===== config.mk =====
export PLATFORM = asap7
export DESIGN_NAME = test
export DESIGN_NICKNAME = d
export VERILOG_FILES = /design/src/rtl/test.sv
export SDC_FILE = /design/constraint.sdc
export NUM_CORES = 1
export LEC_CHECK = 0
export ABC_CLOCK_PERIOD_IN_PS = 360
export BUFFER_PORTS_ARGS = -buffer_cell BUFx4_ASAP7_75t_R
export CORE_MARGIN = 1.2
export CORE_UTILIZATION = 59
export CORNER = TC
export CTS_BUF_LIST = BUFx8_ASAP7_75t_R BUFx16f_ASAP7_75t_R
export DETAILED_ROUTE_END_ITERATION = 8
export GPL_ROUTABILITY_DRIVEN = 1
export HOLD_SLACK_MARGIN = 6.0
export MAX_ROUTING_LAYER = M5
export PLACE_DENSITY = 0.9
export SETUP_SLACK_MARGIN = 2.0
export SYNTH_ARGS = -nofsm -noshare
export SYNTH_HDL_FRONTEND = slang
export SYNTH_SLANG_ARGS = --single-unit

===== constraint.sdc =====
# times in ps, capacitances in fF
create_clock -name clk -period 360 [get_ports clk]
set_input_delay 18 -clock clk [delete_from_list [all_inputs] [get_ports clk]]
set_output_delay 18 -clock clk [all_outputs]
set_load 2 [all_outputs]

===== src/rtl/test.sv =====
// Switch-to-LED indicator controller.
//
// Five asynchronous switch inputs are synchronized and decoded to drive four
// registered LEDs in a single clock domain.
//   - a is the master enable.
//   - b and c qualify the next level.
//   - d selects a solid level on l2.
//   - e requests a blinking level on l2. If d and e are both 1, d wins.
//
// Ports:
//   clk     rising-edge system clock
//   rst_n   synchronous, active-low reset; clears all state
//   a..e    asynchronous switch inputs
//   l0      enabled indicator
//   l1      qualified indicator
//   l2      solid/blinking level indicator
//   l3      warning: some switch is active while the controller is disabled
//
// Latency from an input change to the LED is SYNC_STAGES+1 clock edges.
module test #(
  parameter  int SYNC_STAGES = 2,
  parameter  int BLINK_HALF  = 50_000_000,
  localparam int CNT_W       = $clog2(BLINK_HALF + 1)
) (
  input  logic clk,
  input  logic rst_n,
  input  logic a,
  input  logic b,
  input  logic c,
  input  logic d,
  input  logic e,
  output logic l0,
  output logic l1,
  output logic l2,
  output logic l3
);

  localparam logic [CNT_W-1:0] CNT_LAST = CNT_W'(BLINK_HALF - 1);

  // Stage p0: synchronizer chains, one 5-bit lane per stage.
  // Bit order is {e, d, c, b, a}.
  logic [SYNC_STAGES-1:0][4:0] sync_p0;

  always_ff @(posedge clk) begin
    if (!rst_n) begin
      sync_p0 <= '0;
    end else begin
      sync_p0[0] <= {e, d, c, b, a};
      for (int i = 1; i < SYNC_STAGES; i++) begin
        sync_p0[i] <= sync_p0[i-1];
      end
    end
  end

  logic sa, sb, sc, sd, se;
  assign {se, sd, sc, sb, sa} = sync_p0[SYNC_STAGES-1];

  // Decode of the synchronized switch levels.
  logic on0, on1, solid2, blink_mode, on3;
  assign on0        = sa;
  assign on1        = sa & sb & sc;
  assign solid2     = on1 & sd;
  assign blink_mode = on1 & ~sd & se;
  assign on3        = ~sa & (sb | sc | sd | se);

  // Stage p1: blink generator.
  // The next phase is computed combinationally and fed straight into the l2
  // register. As a result, blink entry lights the LED on the same edge that a
  // solid level would, without an extra cycle of delay.
  // blink_prev_p1 detects a fresh entry into blink mode. Every entry
  // restarts the pattern with a full on-phase.
  logic [CNT_W-1:0] cnt_p1, cnt_nxt;
  logic             phase_p1, phase_nxt;
  logic             blink_prev_p1;

  always_comb begin
    cnt_nxt   = cnt_p1;
    phase_nxt = phase_p1;
    if (!blink_mode) begin
      cnt_nxt   = '0;
      phase_nxt = 1'b0;
    end else if (!blink_prev_p1) begin
      cnt_nxt   = '0;
      phase_nxt = 1'b1;
    end else if (cnt_p1 == CNT_LAST) begin
      cnt_nxt   = '0;
      phase_nxt = ~phase_p1;
    end else begin
      cnt_nxt   = cnt_p1 + CNT_W'(1);
    end
  end

  always_ff @(posedge clk) begin
    if (!rst_n) begin
      cnt_p1        <= '0;
      phase_p1      <= 1'b0;
      blink_prev_p1 <= 1'b0;
    end else begin
      cnt_p1        <= cnt_nxt;
      phase_p1      <= phase_nxt;
      blink_prev_p1 <= blink_mode;
    end
  end

  // Stage p2: registered LED outputs.
  always_ff @(posedge clk) begin
    if (!rst_n) begin
      l0 <= 1'b0;
      l1 <= 1'b0;
      l2 <= 1'b0;
      l3 <= 1'b0;
    end else begin
      l0 <= on0;
      l1 <= on1;
      l2 <= solid2 | (blink_mode & phase_nxt);
      l3 <= on3;
    end
  end

endmodule


# Word-level counts from Yosys, hierarchy flattened
# Cells that the tools add are included.
# classes
n_mul	0
n_div	0
n_lt_le_gt_ge	0
n_addsub	1
shift	0
muxes	3
reduce_logical	1
eq_ne	1
bitwise_logic	17
# op_table
op	count
adder 26 x 1 -> 26 bit (second input constant)	1
== test 26 bit (second input constant)	1
AND 1 bit	7
NOT 1 bit	6
OR 1 bit	4
OR reduction 4 bit	1
two-way mux 1 bit	3
# word_totals
latch_bits	0
memories	0
wordCells	32
ff_bits	42
output_inout_bits	4
romBits	0
ramBits	0

# Longest topological paths before layout
# Gate-level depths: netlist (run 1).
# logic_depth
depth_word	7
mapped_depth	7
mapped_depth_nobuf	5

# Worst setup path after synthesis (run 1)
# OpenSTA, ideal clock, no wires.
# synth_path
kind	reg-to-reg
startpoint	register cnt_p1[0]
endpoint	register cnt_p1[20]
slack_ps	50.0
t_arrival_ps	292.8
period_less_slack_ps	310.0
path_stages_with_launch	8
required_time_ps	342.8
setup_time_ps	17.2
cell_sequence	DFFHQNx1 OR5x1 BUFx3 OR3x1 BUFx6f OR3x2 XOR2x2 AND2x2
# synth_between
elab_chain_cells	2
word_cells_on_any_way	3
cone_classes	add/sub: 1; eq/ne: 1; reduce/logical: 1
# synth_lines
element	line	source
from (decl)	72	logic [CNT_W-1:0] cnt_p1, cnt_nxt;
from (signal assigned)	99	cnt_p1 <= cnt_nxt;
parallel branches: the longest is 2 deep, another holds adder 26 x 1 -> 26 bit	--	
# Several ways; the timed one is not identified.
# A chain may end at the register's enable or synchronous reset.

# Worst setup path in the final report (run 1)
# layout_path
startpoint	register cnt_p1[1]
endpoint	register cnt_p1[20]
# Same word-level chain as after synthesis.

==> results of run 1 <==
-- path summary, 6_finish.rpt --
| check | from | to | slack [ps] | depth (start not counted) |
|---|---|---|---|---|
| max | cnt_p1[1]$_SDFF_PP0_ | cnt_p1[20]$_SDFF_PP0_ | 29 | 5 |
| min | d | sync_p0[3]$_SDFF_PN0_ | 12 | 3 |
| min reg2reg | sync_p0[3]$_SDFF_PN0_ | sd$_SDFF_PN0_ | 61 | 2 |
| max reg2reg | cnt_p1[1]$_SDFF_PP0_ | cnt_p1[20]$_SDFF_PP0_ | 29 | 5 |
-- synthesized netlist by cell type --
| master | count | area share, % |
|---|---|---|
| OR4x1 | 5 | 2.1 |
| OR5x1 | 4 | 1.9 |
| XOR2x2 | 5 | 3.3 |
| NAND2x1 | 11 | 3.9 |
| OA21x2 | 5 | 2.1 |
| OAI21x1 | 9 | 4.3 |
| DFFHQNx1 | 42 | 50 |
| INVx1 | 21 | 3.8 |
| BUFx2 | 4 | 1.2 |
| NAND3x1 | 1 | 0.66 |
| OR2x2 | 7 | 2.5 |
| XNOR2x1 | 1 | 0.72 |
| XNOR2x2 | 1 | 0.66 |
| OA211x2 | 2 | 0.96 |
| BUFx3 | 1 | 0.36 |
| OR3x1 | 10 | 3.6 |
| OR3x2 | 1 | 0.42 |
| AND4x1 | 5 | 2.1 |
| BUFx6f | 1 | 0.60 |
| NOR3x1 | 1 | 0.66 |
| AND3x1 | 19 | 6.8 |
| AND2x2 | 20 | 7.2 |
-- power breakdown --
group | switching [W] | internal, W
Sequential | 0.000000851 | 0.000140
Clock | 0.0000488 | 0.0000860
Combinational | 0.00000245 | 0.00000477
-- tightest hold or removal path, cell delays in order --
cell	delay (ps)
BUFx2	15
BUFx4	23
AND2x2	18
-- placed cells by master (no fill, tap or decap) --
master,instances
INVx3,1
XOR2x2,5
OR3x2,1
AND3x1,19
NAND2x1,11
XNOR2x2,1
NAND3x1,1
AND4x1,5
OR4x1,5
NOR3x1,1
OA211x2,2
BUFx4,10
BUFx2,6
OR5x1,4
DFFHQNx1,42
BUFx16f,2
INVx1,21
BUFx8,5
OR2x2,7
OA21x2,5
AND2x2,20
OR3x1,10
XNOR2x1,1
BUFx3,2
OAI21x1,9
-- cells by family (layout without fill, tap and decap cells) --
| group | after synthesis | in the layout | synth area share, % |
|---|---|---|---|
| AOI/OAI and AO/OA | 16 | 16 | 7.352 |
| buffers and inverters | 27 | 47 | 5.918 |
| DFF | 42 | 42 | 50.21 |
| xor gates and xnor gates | 7 | 7 | 4.662 |
| and+or+nand+nor | 84 | 84 | 31.86 |
-- final cells by class --
class | count | area, µm² | share of cell area, %
clock buffers | 7 | 1.516 | 5.333
multi-input cells | 107 | 10.70 | 37.64
inverters | 21 | 0.9185 | 3.231
clock inverters | 1 | 0.07290 | 0.2564
well taps | 46 | 1.341 | 4.718
flip-flops and latches | 42 | 12.25 | 43.08
repair buffers | 18 | 1.633 | 5.744
-- routing by layer --
| metal | global-route usage [%] | up-vias | share of wire [%] |
|---|---|---|---|
| M2 | 10.80 | 741 | 35 |
| M7 | - | - | 0 |
| M5 | 2.813 | 0 | 3.9 |
| M3 | 13.06 | 51 | 55 |
| M4 | 2.593 | 12 | 5.6 |
| M1 | - | 619 | - |
| M6 | - | 0 | 0 |
-- metrics by stage --
step | hold WS (ps) | total power [W] | area, µm² | instances | utilization, %
floorplan | 24.05 | 0.0001489 | 24.39 | 176 | -
detailed placement | 48.70 | 0.0001516 | 26.40 | 228 | 66.73
global placement | 48.51 | 0.0001513 | 26.40 | 228 | 66.73
global route | 11.08 | 0.0002878 | 28.43 | 242 | 71.85
CTS | 12.25 | 0.0002835 | 28.43 | 242 | 71.85
finish | 12.24 | 0.0002827 | 28.43 | 242 | 71.85
==> metrics, run 1 <==
register area share after synthesis=50.21%; CTS tree=done; worst skew pair latency=48 ps; setup violators final=0; post-layout min period=331.2 ps; worst-path cell chain=OR5x1 -> OR3x1 -> OR3x2 -> XOR2x2 -> AND2x2; f_max=3.019 GHz; layout cell share with drive strength beyond 1=34.18%; vias in the first global route=1463; Leakage=26.24 nW; CORE AREA=39.57 µm²; routed via count=1423; clock skew=2.422 ps; Critical Path Fanout Max=11; synth unique cells=22; syn avg cell area=0.1386 µm²; GRT Resource Usage Total=7.847%; nets=202; biggest regs=cnt_p1: 26 flops, sync_p0: 5 flops; critical path required time=397 ps; setup tns final=0 ps; Max Cap Viol=0; global-route wire length before repair=595 µm; Final Slew Violations=0; starting density of the core=61.64%; Fin. Hold Viols=0; RSZ-0062 raised after global routing=false; I/O pins=11; Largest register FFs=26; vias per inst=5.880; Buf/Inv on CP=0; die width=8.829 µm; cts bufs inserted=5; worst slew pin tran=79.68 ps; post-CTS setup buffers=0; n_diodes=0; Die Ht=8.829 µm; ANT nets after route=0; Synth Register Bits=42; drt pass-1 iters=2; GPL Wtd Cong=0.5294; synth warn=1; CP Capture Type=flop; IO Port Bufs=10; Final Cycle Share=92.01%; CP arrival=368 ps; Mapped Cells=176; startpoint types=flop; pin count of the biggest net entering global routing=21; Iter 0 DRT Violations=13; H-Tree Depth=2; M3 wire length=185 µm; Setup Crit Path Kind=reg -> reg; hpwl dp=255.3 µm; Slew HR=75.10%; post-CTS resize count=0; clock sink total=42; crit-path max cell delay=73 ps; CP delay by family, top=simple AND/OR/NAND/NOR gates; P&R area growth vs syn=16.56%; drt total wl=337 µm; setup ws final=28.77 ps; Rows=23; CTS clock-pin slew for the worst setup and hold paths=17 ps; largest register by flop count=cnt_p1; Clock Path Buffers=2; status=finished, final reports clean; root buffer cell=BUFx8; hold bufs inserted after CTS=6; fill cell count=179; DR DRC count=0; M4 wire len=19 µm; peak supply drop=3573 µV; crit path max-delay cell type=OR5x1; Die ar.=77.95 µm²; Syn Nets=183; PwrDens=9945 nW/µm²; Place WS=27.76 ps; HP Class=in -> reg; WL M2=118 µm; WL/cell=1.393 µm; Syn Std Cell Area=24.39 µm²; total gr overflow=0
Power figures use the tool's default switching activity.
==> run 2: changes to the inputs <==
Settings changed: GPL_TIMING_DRIVEN set to 1, PLACE_DENSITY 0.9 to not set, PLACE_DENSITY_LB_ADDON set to 0.3.
==> run 2 against run 1 <==
  * Maximum frequency up 5.7%
  * Clock skew up 0.45 ps
  * Final area down 0.97%
  * Combinational power about the same
  * Cell count did not move
  * Die area unchanged
  * Total power fell by 7.3%
  * Critical endpoint is now cnt_p1[22]$_SDFF_PP0_
  * Largest power group unchanged
==> metrics, run 2 (synthesized netlist as in run 1, its figures left out) <==
root buffer cell=BUFx8; RSZ-0062 raised after global routing=false; sequential power share=53.7% (+4.0 points); Worst Setup SP=cnt_p1[12]$_SDFF_PP0_; cts bufs inserted=5 (unchanged); largest register by flop count=cnt_p1; vias in the first global route=1410 (-3.6%); Slew HR=73.63% (-1.5 points); drt total wl=329 µm (-2.4%); Die Ht=8.829 µm (unchanged); drt pass-1 iters=2 (unchanged); global-route wire length before repair=564 µm (-5.2%); HP Class=in -> reg; hold bufs inserted after CTS=6 (unchanged); layout cell share with drive strength beyond 1=33.67% (-0.51 points); CORE AREA=39.57 µm² (unchanged); PwrDens=9313 nW/µm² (-6.4%); clock skew=2.870 ps (+0.4483 ps); IO Port Bufs=10 (unchanged); CP delay by family, top=simple AND/OR/NAND/NOR gates; setup tns final=0 ps (unchanged); worst r2r src=cnt_p1[12]$_SDFF_PP0_; post-CTS resize count=0 (unchanged); ANT nets after route=0 (unchanged); Setup Crit Path Kind=reg -> reg; n_diodes=0 (unchanged); WL/cell=1.360 µm (-2.4%); CTS tree=done; nets=202 (unchanged); Fin. Hold Viols=0 (unchanged); GPL Wtd Cong=0.5183 (-2.1%); most common cell after layout, fill and taps aside=DFFHQNx1; Clock Path Buffers=2 (unchanged); biggest regs=cnt_p1: 26 flops, sync_p0: 5 flops; routed via count=1411 (-0.84%); post-CTS setup buffers=0 (unchanged); worst-path cell chain=OR4x1 -> OR3x1 -> OR2x2 -> OA21x2 -> OA211x2; Logic pwr share=2.8% (+0.2 points); fill cell count=182 (+1.7%); total gr overflow=0 (unchanged); GRT Resource Usage Total=7.387% (-0.46 points); critical path required time=402 ps (+6 ps); commonest non-fill, non-tap cells in the layout=DFFHQNx1 (42), INVx1 (22), AND2x2 (20); Leakage=25.76 nW (-1.8%); post-layout util=71.15% (-0.70 points); CTS clock-pin slew for the worst setup and hold paths=17 ps (about the same); Hold Path Origin=b; pin count of the biggest net entering global routing=26 (+24%); I/O pins=11 (unchanged); Critical Path Fanout Max=25 (+14); setup violators final=0 (unchanged); Largest register FFs=26 (unchanged); Iter 0 DRT Violations=14 (+1); crit path max-delay cell type=DFFHQNx1; Die ar.=77.95 µm² (unchanged); H-Tree Depth=2 (unchanged); worst slew pin tran=84.37 ps (+4.698 ps); power share of the clock group=43.6% (-4.1 points); hpwl dp=248.6 µm (-2.6%); clock sink total=42 (unchanged); f_max=3.192 GHz (+5.7%); Final Cycle Share=87.01% (-5.0 points); worst skew pair latency=48 ps (about the same); peak supply drop=3695 µV (+3.4%); crit-path max cell delay=68 ps (-6 ps); P&R area growth vs syn=15.42%; sw frac=18.97% (+0.53 points); startpoint types=flop; post-layout min period=313.2 ps (-17.99 ps); vias per inst=5.831 (-0.84%); Rows=23 (unchanged); CP Capture Type=flop; die width=8.829 µm (unchanged); hold slack=12.28 ps (+0.04240 ps); Max Cap Viol=0 (unchanged); DR DRC count=0 (unchanged); Switch Pwr=0.00004974 W (-4.6%); status=finished, final reports clean; Final Slew Violations=0 (unchanged); Buf/Inv on CP=0 (unchanged); Int Power=0.0002124 W (-7.9%); starting density of the core=61.64% (unchanged); CP arrival=356 ps (-12 ps)
==> run 2: routing by layer <==
layer	vias to the layer above	GRT usage (%)	wire (µm)
M6	0	-	0
M1	619	-	-
M4	15	2.434	19
M2	723	11.08	133
M7	-	-	0
M3	54	11.76	165
M5	0	2.317	11
==> run 2: final timing paths <==
kind,to,slack (ps),cells past startpoint
setup / recovery,cnt_p1[22]$_SDFF_PP0_,47,5
hold / removal,sync_p0[1]$_SDFF_PN0_,12,3
setup reg to reg,cnt_p1[22]$_SDFF_PP0_,47,5
hold reg to reg,sd$_SDFF_PN0_,60,2
==> run 2: power by group through the flow <==
stage | clock, W | combinational (W) | sequential (W)
3_5_place_dp | 0 | 0.00000619 | 0.000145
6_report | 0.000114 | 0.00000724 | 0.000141
5_1_grt | 0.000119 | 0.00000764 | 0.000141
4_1_cts | 0.000115 | 0.00000729 | 0.000141
2_1_floorplan | 0 | 0.00000366 | 0.000145
3_3_place_gp | 0 | 0.00000603 | 0.000145
==> run 2: cell type report <==
cell class | instances | area [µm²] | area share (%)
Multi-Input combinational cell | 107 | 10.70 | 38.01
Tap cell | 46 | 1.341 | 4.764
Timing Repair Buffer | 18 | 1.633 | 5.800
Inverter | 21 | 0.9185 | 3.263
Clock buffer | 6 | 1.196 | 4.247
Sequential cell | 42 | 12.25 | 43.50
Clock inverter | 2 | 0.1166 | 0.4143
==> run 2: tightest hold or removal path, cell delays in order <==
cell and delay [ps]:
BUFx2 15, BUFx4 23, AND2x2 18
==> run 2: per-stage QoR <==
step                      setup WS (ps)  area [µm²]  cells  total power [W]
after floorplan                   50.01       24.39    176        0.0001489
after global placement            56.09       26.40    228        0.0001514
after detailed placement          50.39       26.40    228        0.0001516
after CTS                         47.26       28.15    242        0.0002633
after global routing              34.39       28.15    242        0.0002670
final                             46.75       28.15    242        0.0002622
==> run 3: changes to the inputs <==
==> constraint.sdc (replaced) <==
# times in ps, capacitances in fF
create_clock -name clk -period 360 [get_ports clk]
set_input_delay 72 -clock clk [delete_from_list [all_inputs] [get_ports clk]]
set_output_delay 72 -clock clk [all_outputs]
set_load 2 [all_outputs]
==> run 3 against run 2 <==
  * Global-route usage increased by 0.20 points
  * Flip-flop and latch count unchanged
  * Combinational power fell by 16%
  * Critical path depth rose by 1
  * Clock skew fell by 0.39 ps
  * Sequential power barely moved
  * Register-to-register slack gained 2 ps
  * Via count increased by 1.1%
  * Worst hold slack better by 37 ps
  * Die area unchanged
  * Wire length increased by 2.7%
  * Sequential share of layout area up 0.29 points
  * Critical endpoint is now cnt_p1[15]$_SDFF_PP0_
  * Largest cell class unchanged
==> metrics, run 3 (synthesized netlist as in run 1, its figures left out) <==
status=finished, final reports clean; commonest non-fill, non-tap cells in the layout=DFFHQNx1 (42), INVx1 (21), AND2x2 (20); RSZ-0062 raised after global routing=false; GPL Wtd Cong=0.4931 (-4.9%); CORE AREA=39.57 µm² (unchanged); CTS clock-pin slew for the worst setup and hold paths=18 ps (about the same); starting density of the core=61.64% (unchanged); routed via count=1426 (+1.1%); Leakage=25.93 nW (+0.66%); clock sink total=42 (unchanged); ANT nets after route=0 (unchanged); Max Cap Viol=0 (unchanged); post-CTS resize count=0 (unchanged); peak supply drop=3740 µV (+1.2%); drt total wl=338 µm (+2.7%); post-layout min period=311.2 ps (-2.041 ps); most common cell after layout, fill and taps aside=DFFHQNx1; nets=197 (-2.5%); total gr overflow=0 (unchanged); PwrDens=9600 nW/µm² (+3.1%); Area after DPL=26.55 µm² (+0.55%); HP Class=in -> reg; WL M2=133 µm (unchanged); n_diodes=0 (unchanged); Setup Crit Path Kind=reg -> reg; final instance area=27.96 µm² (-0.67%); biggest regs=cnt_p1: 26 flops, sync_p0: 5 flops; CP Capture Type=flop; largest register by flop count=cnt_p1; GRT Resource Usage Total=7.584% (+0.20 points); R2R Setup Slk=49 ps (+2 ps); IO Port Bufs=10 (unchanged); Iter 0 DRT Violations=36 (+22); startpoint types=flop; Critical Path Fanout Max=8 (-68%); setup violators final=0 (unchanged); layout cell share with drive strength beyond 1=32.46% (-1.2 points); vias per inst=6.017 (+3.2%); Fin. Hold Viols=0 (unchanged); multi-input logic area=10.70 µm² (unchanged); hold bufs inserted after CTS=0 (-6); Clock Path Buffers=2 (unchanged); CP arrival=349 ps (-7 ps); Final Slew Violations=0 (unchanged); Die ar.=77.95 µm² (unchanged); die width=8.829 µm (unchanged); hpwl dp=248.9 µm (+0.12%); WL/cell=1.426 µm (+4.9%); vias in the first global route=1380 (-2.1%); post-CTS setup buffers=0 (unchanged); M3 wire length=178 µm (+7.9%); setup tns final=0 ps (unchanged); cts bufs inserted=5 (unchanged); I/O pins=11 (unchanged); CTS tree=done; clock skew=2.480 ps (-0.3899 ps); drt pass-1 iters=2 (unchanged); critical path required time=398 ps (-5 ps); Slew HR=83.83% (+10 points); Die Ht=8.829 µm (unchanged); P&R area growth vs syn=14.65%; sequential cell area=12.25 µm² (unchanged); Final Cycle Share=86.45% (-0.57 points); global-route wire length before repair=585 µm (+3.7%); worst skew pair latency=48 ps (about the same); H-Tree Depth=2 (unchanged); f_max=3.213 GHz (+0.66%); DR DRC count=0 (unchanged); Largest register FFs=26 (unchanged); fill cell count=181 (-0.55%); root buffer cell=BUFx8; pin count of the biggest net entering global routing=16 (-38%); worst slew pin tran=51.76 ps (-32.62 ps); Rows=23 (unchanged); M4 wire len=19 µm (unchanged)
==> run 3: changes by cell type in the layout (fill, tap and decap cells not counted) <==
cell	previous run	this run
INVx1	22	21
INVx6	0	1
INVx5	0	1
BUFx2	6	0
BUFx6f	0	1
INVx3	1	0
==> run 3: layer usage <==
metal,part of all wire [%],global-route usage [%],vias up
M1,-,-,609
M2,39,12.15,755
M3,53,11.97,50
M4,5.6,2.804,12
M5,2.1,1.324,0
M6,0,-,0
M7,0,-,-
==> run 3: layout make-up <==
type / count / area share, %
timing repair buffer: 13 / 4.797
clock buffer: 6 / 4.275
multi-input combinational: 107 / 38.27
clock inverter: 2 / 0.7821
sequential: 42 / 43.80
tap: 46 / 4.797
inverter: 21 / 3.285
==> run 3: where the power goes <==
part / switching, W / internal [W]
combinational: 0.00000216 / 0.00000394
sequential: 0.000000853 / 0.000140
clock: 0.0000519 / 0.0000700
total: 0.0000549 / 0.000214
==> run 3: worst paths after layout <==
kind,cells past startpoint,startpoint,to
max,6,cnt_p1[0]$_SDFF_PP0_,cnt_p1[15]$_SDFF_PP0_
min reg2reg,2,sync_p0[3]$_SDFF_PN0_,sd$_SDFF_PN0_
max reg2reg,6,cnt_p1[0]$_SDFF_PP0_,cnt_p1[15]$_SDFF_PP0_
min,2,a,sync_p0[0]$_SDFF_PN0_
==> run 3: critical path, stage by stage, from the launching register on <==
cell and delay (ps):
DFFHQNx1 68, OR5x1 60, OR3x1 50, BUFx3 32
OR4x1 44, NAND2x1 16, AND3x1 28
==> run 3: through the flow <==
stage	power (W)	worst slack (ps)	util, %	hold slack, ps	std cells
floorplan	0.0001489	50.01	-	60.31	176
global placement	0.0001514	59.37	67.10	60.44	229
detailed placement	0.0001515	50.20	67.10	61.00	229
CTS	0.0002691	52.02	70.67	49.06	237
global route	0.0002733	44.62	70.67	47.88	237
finish	0.0002685	48.80	70.67	49.00	237
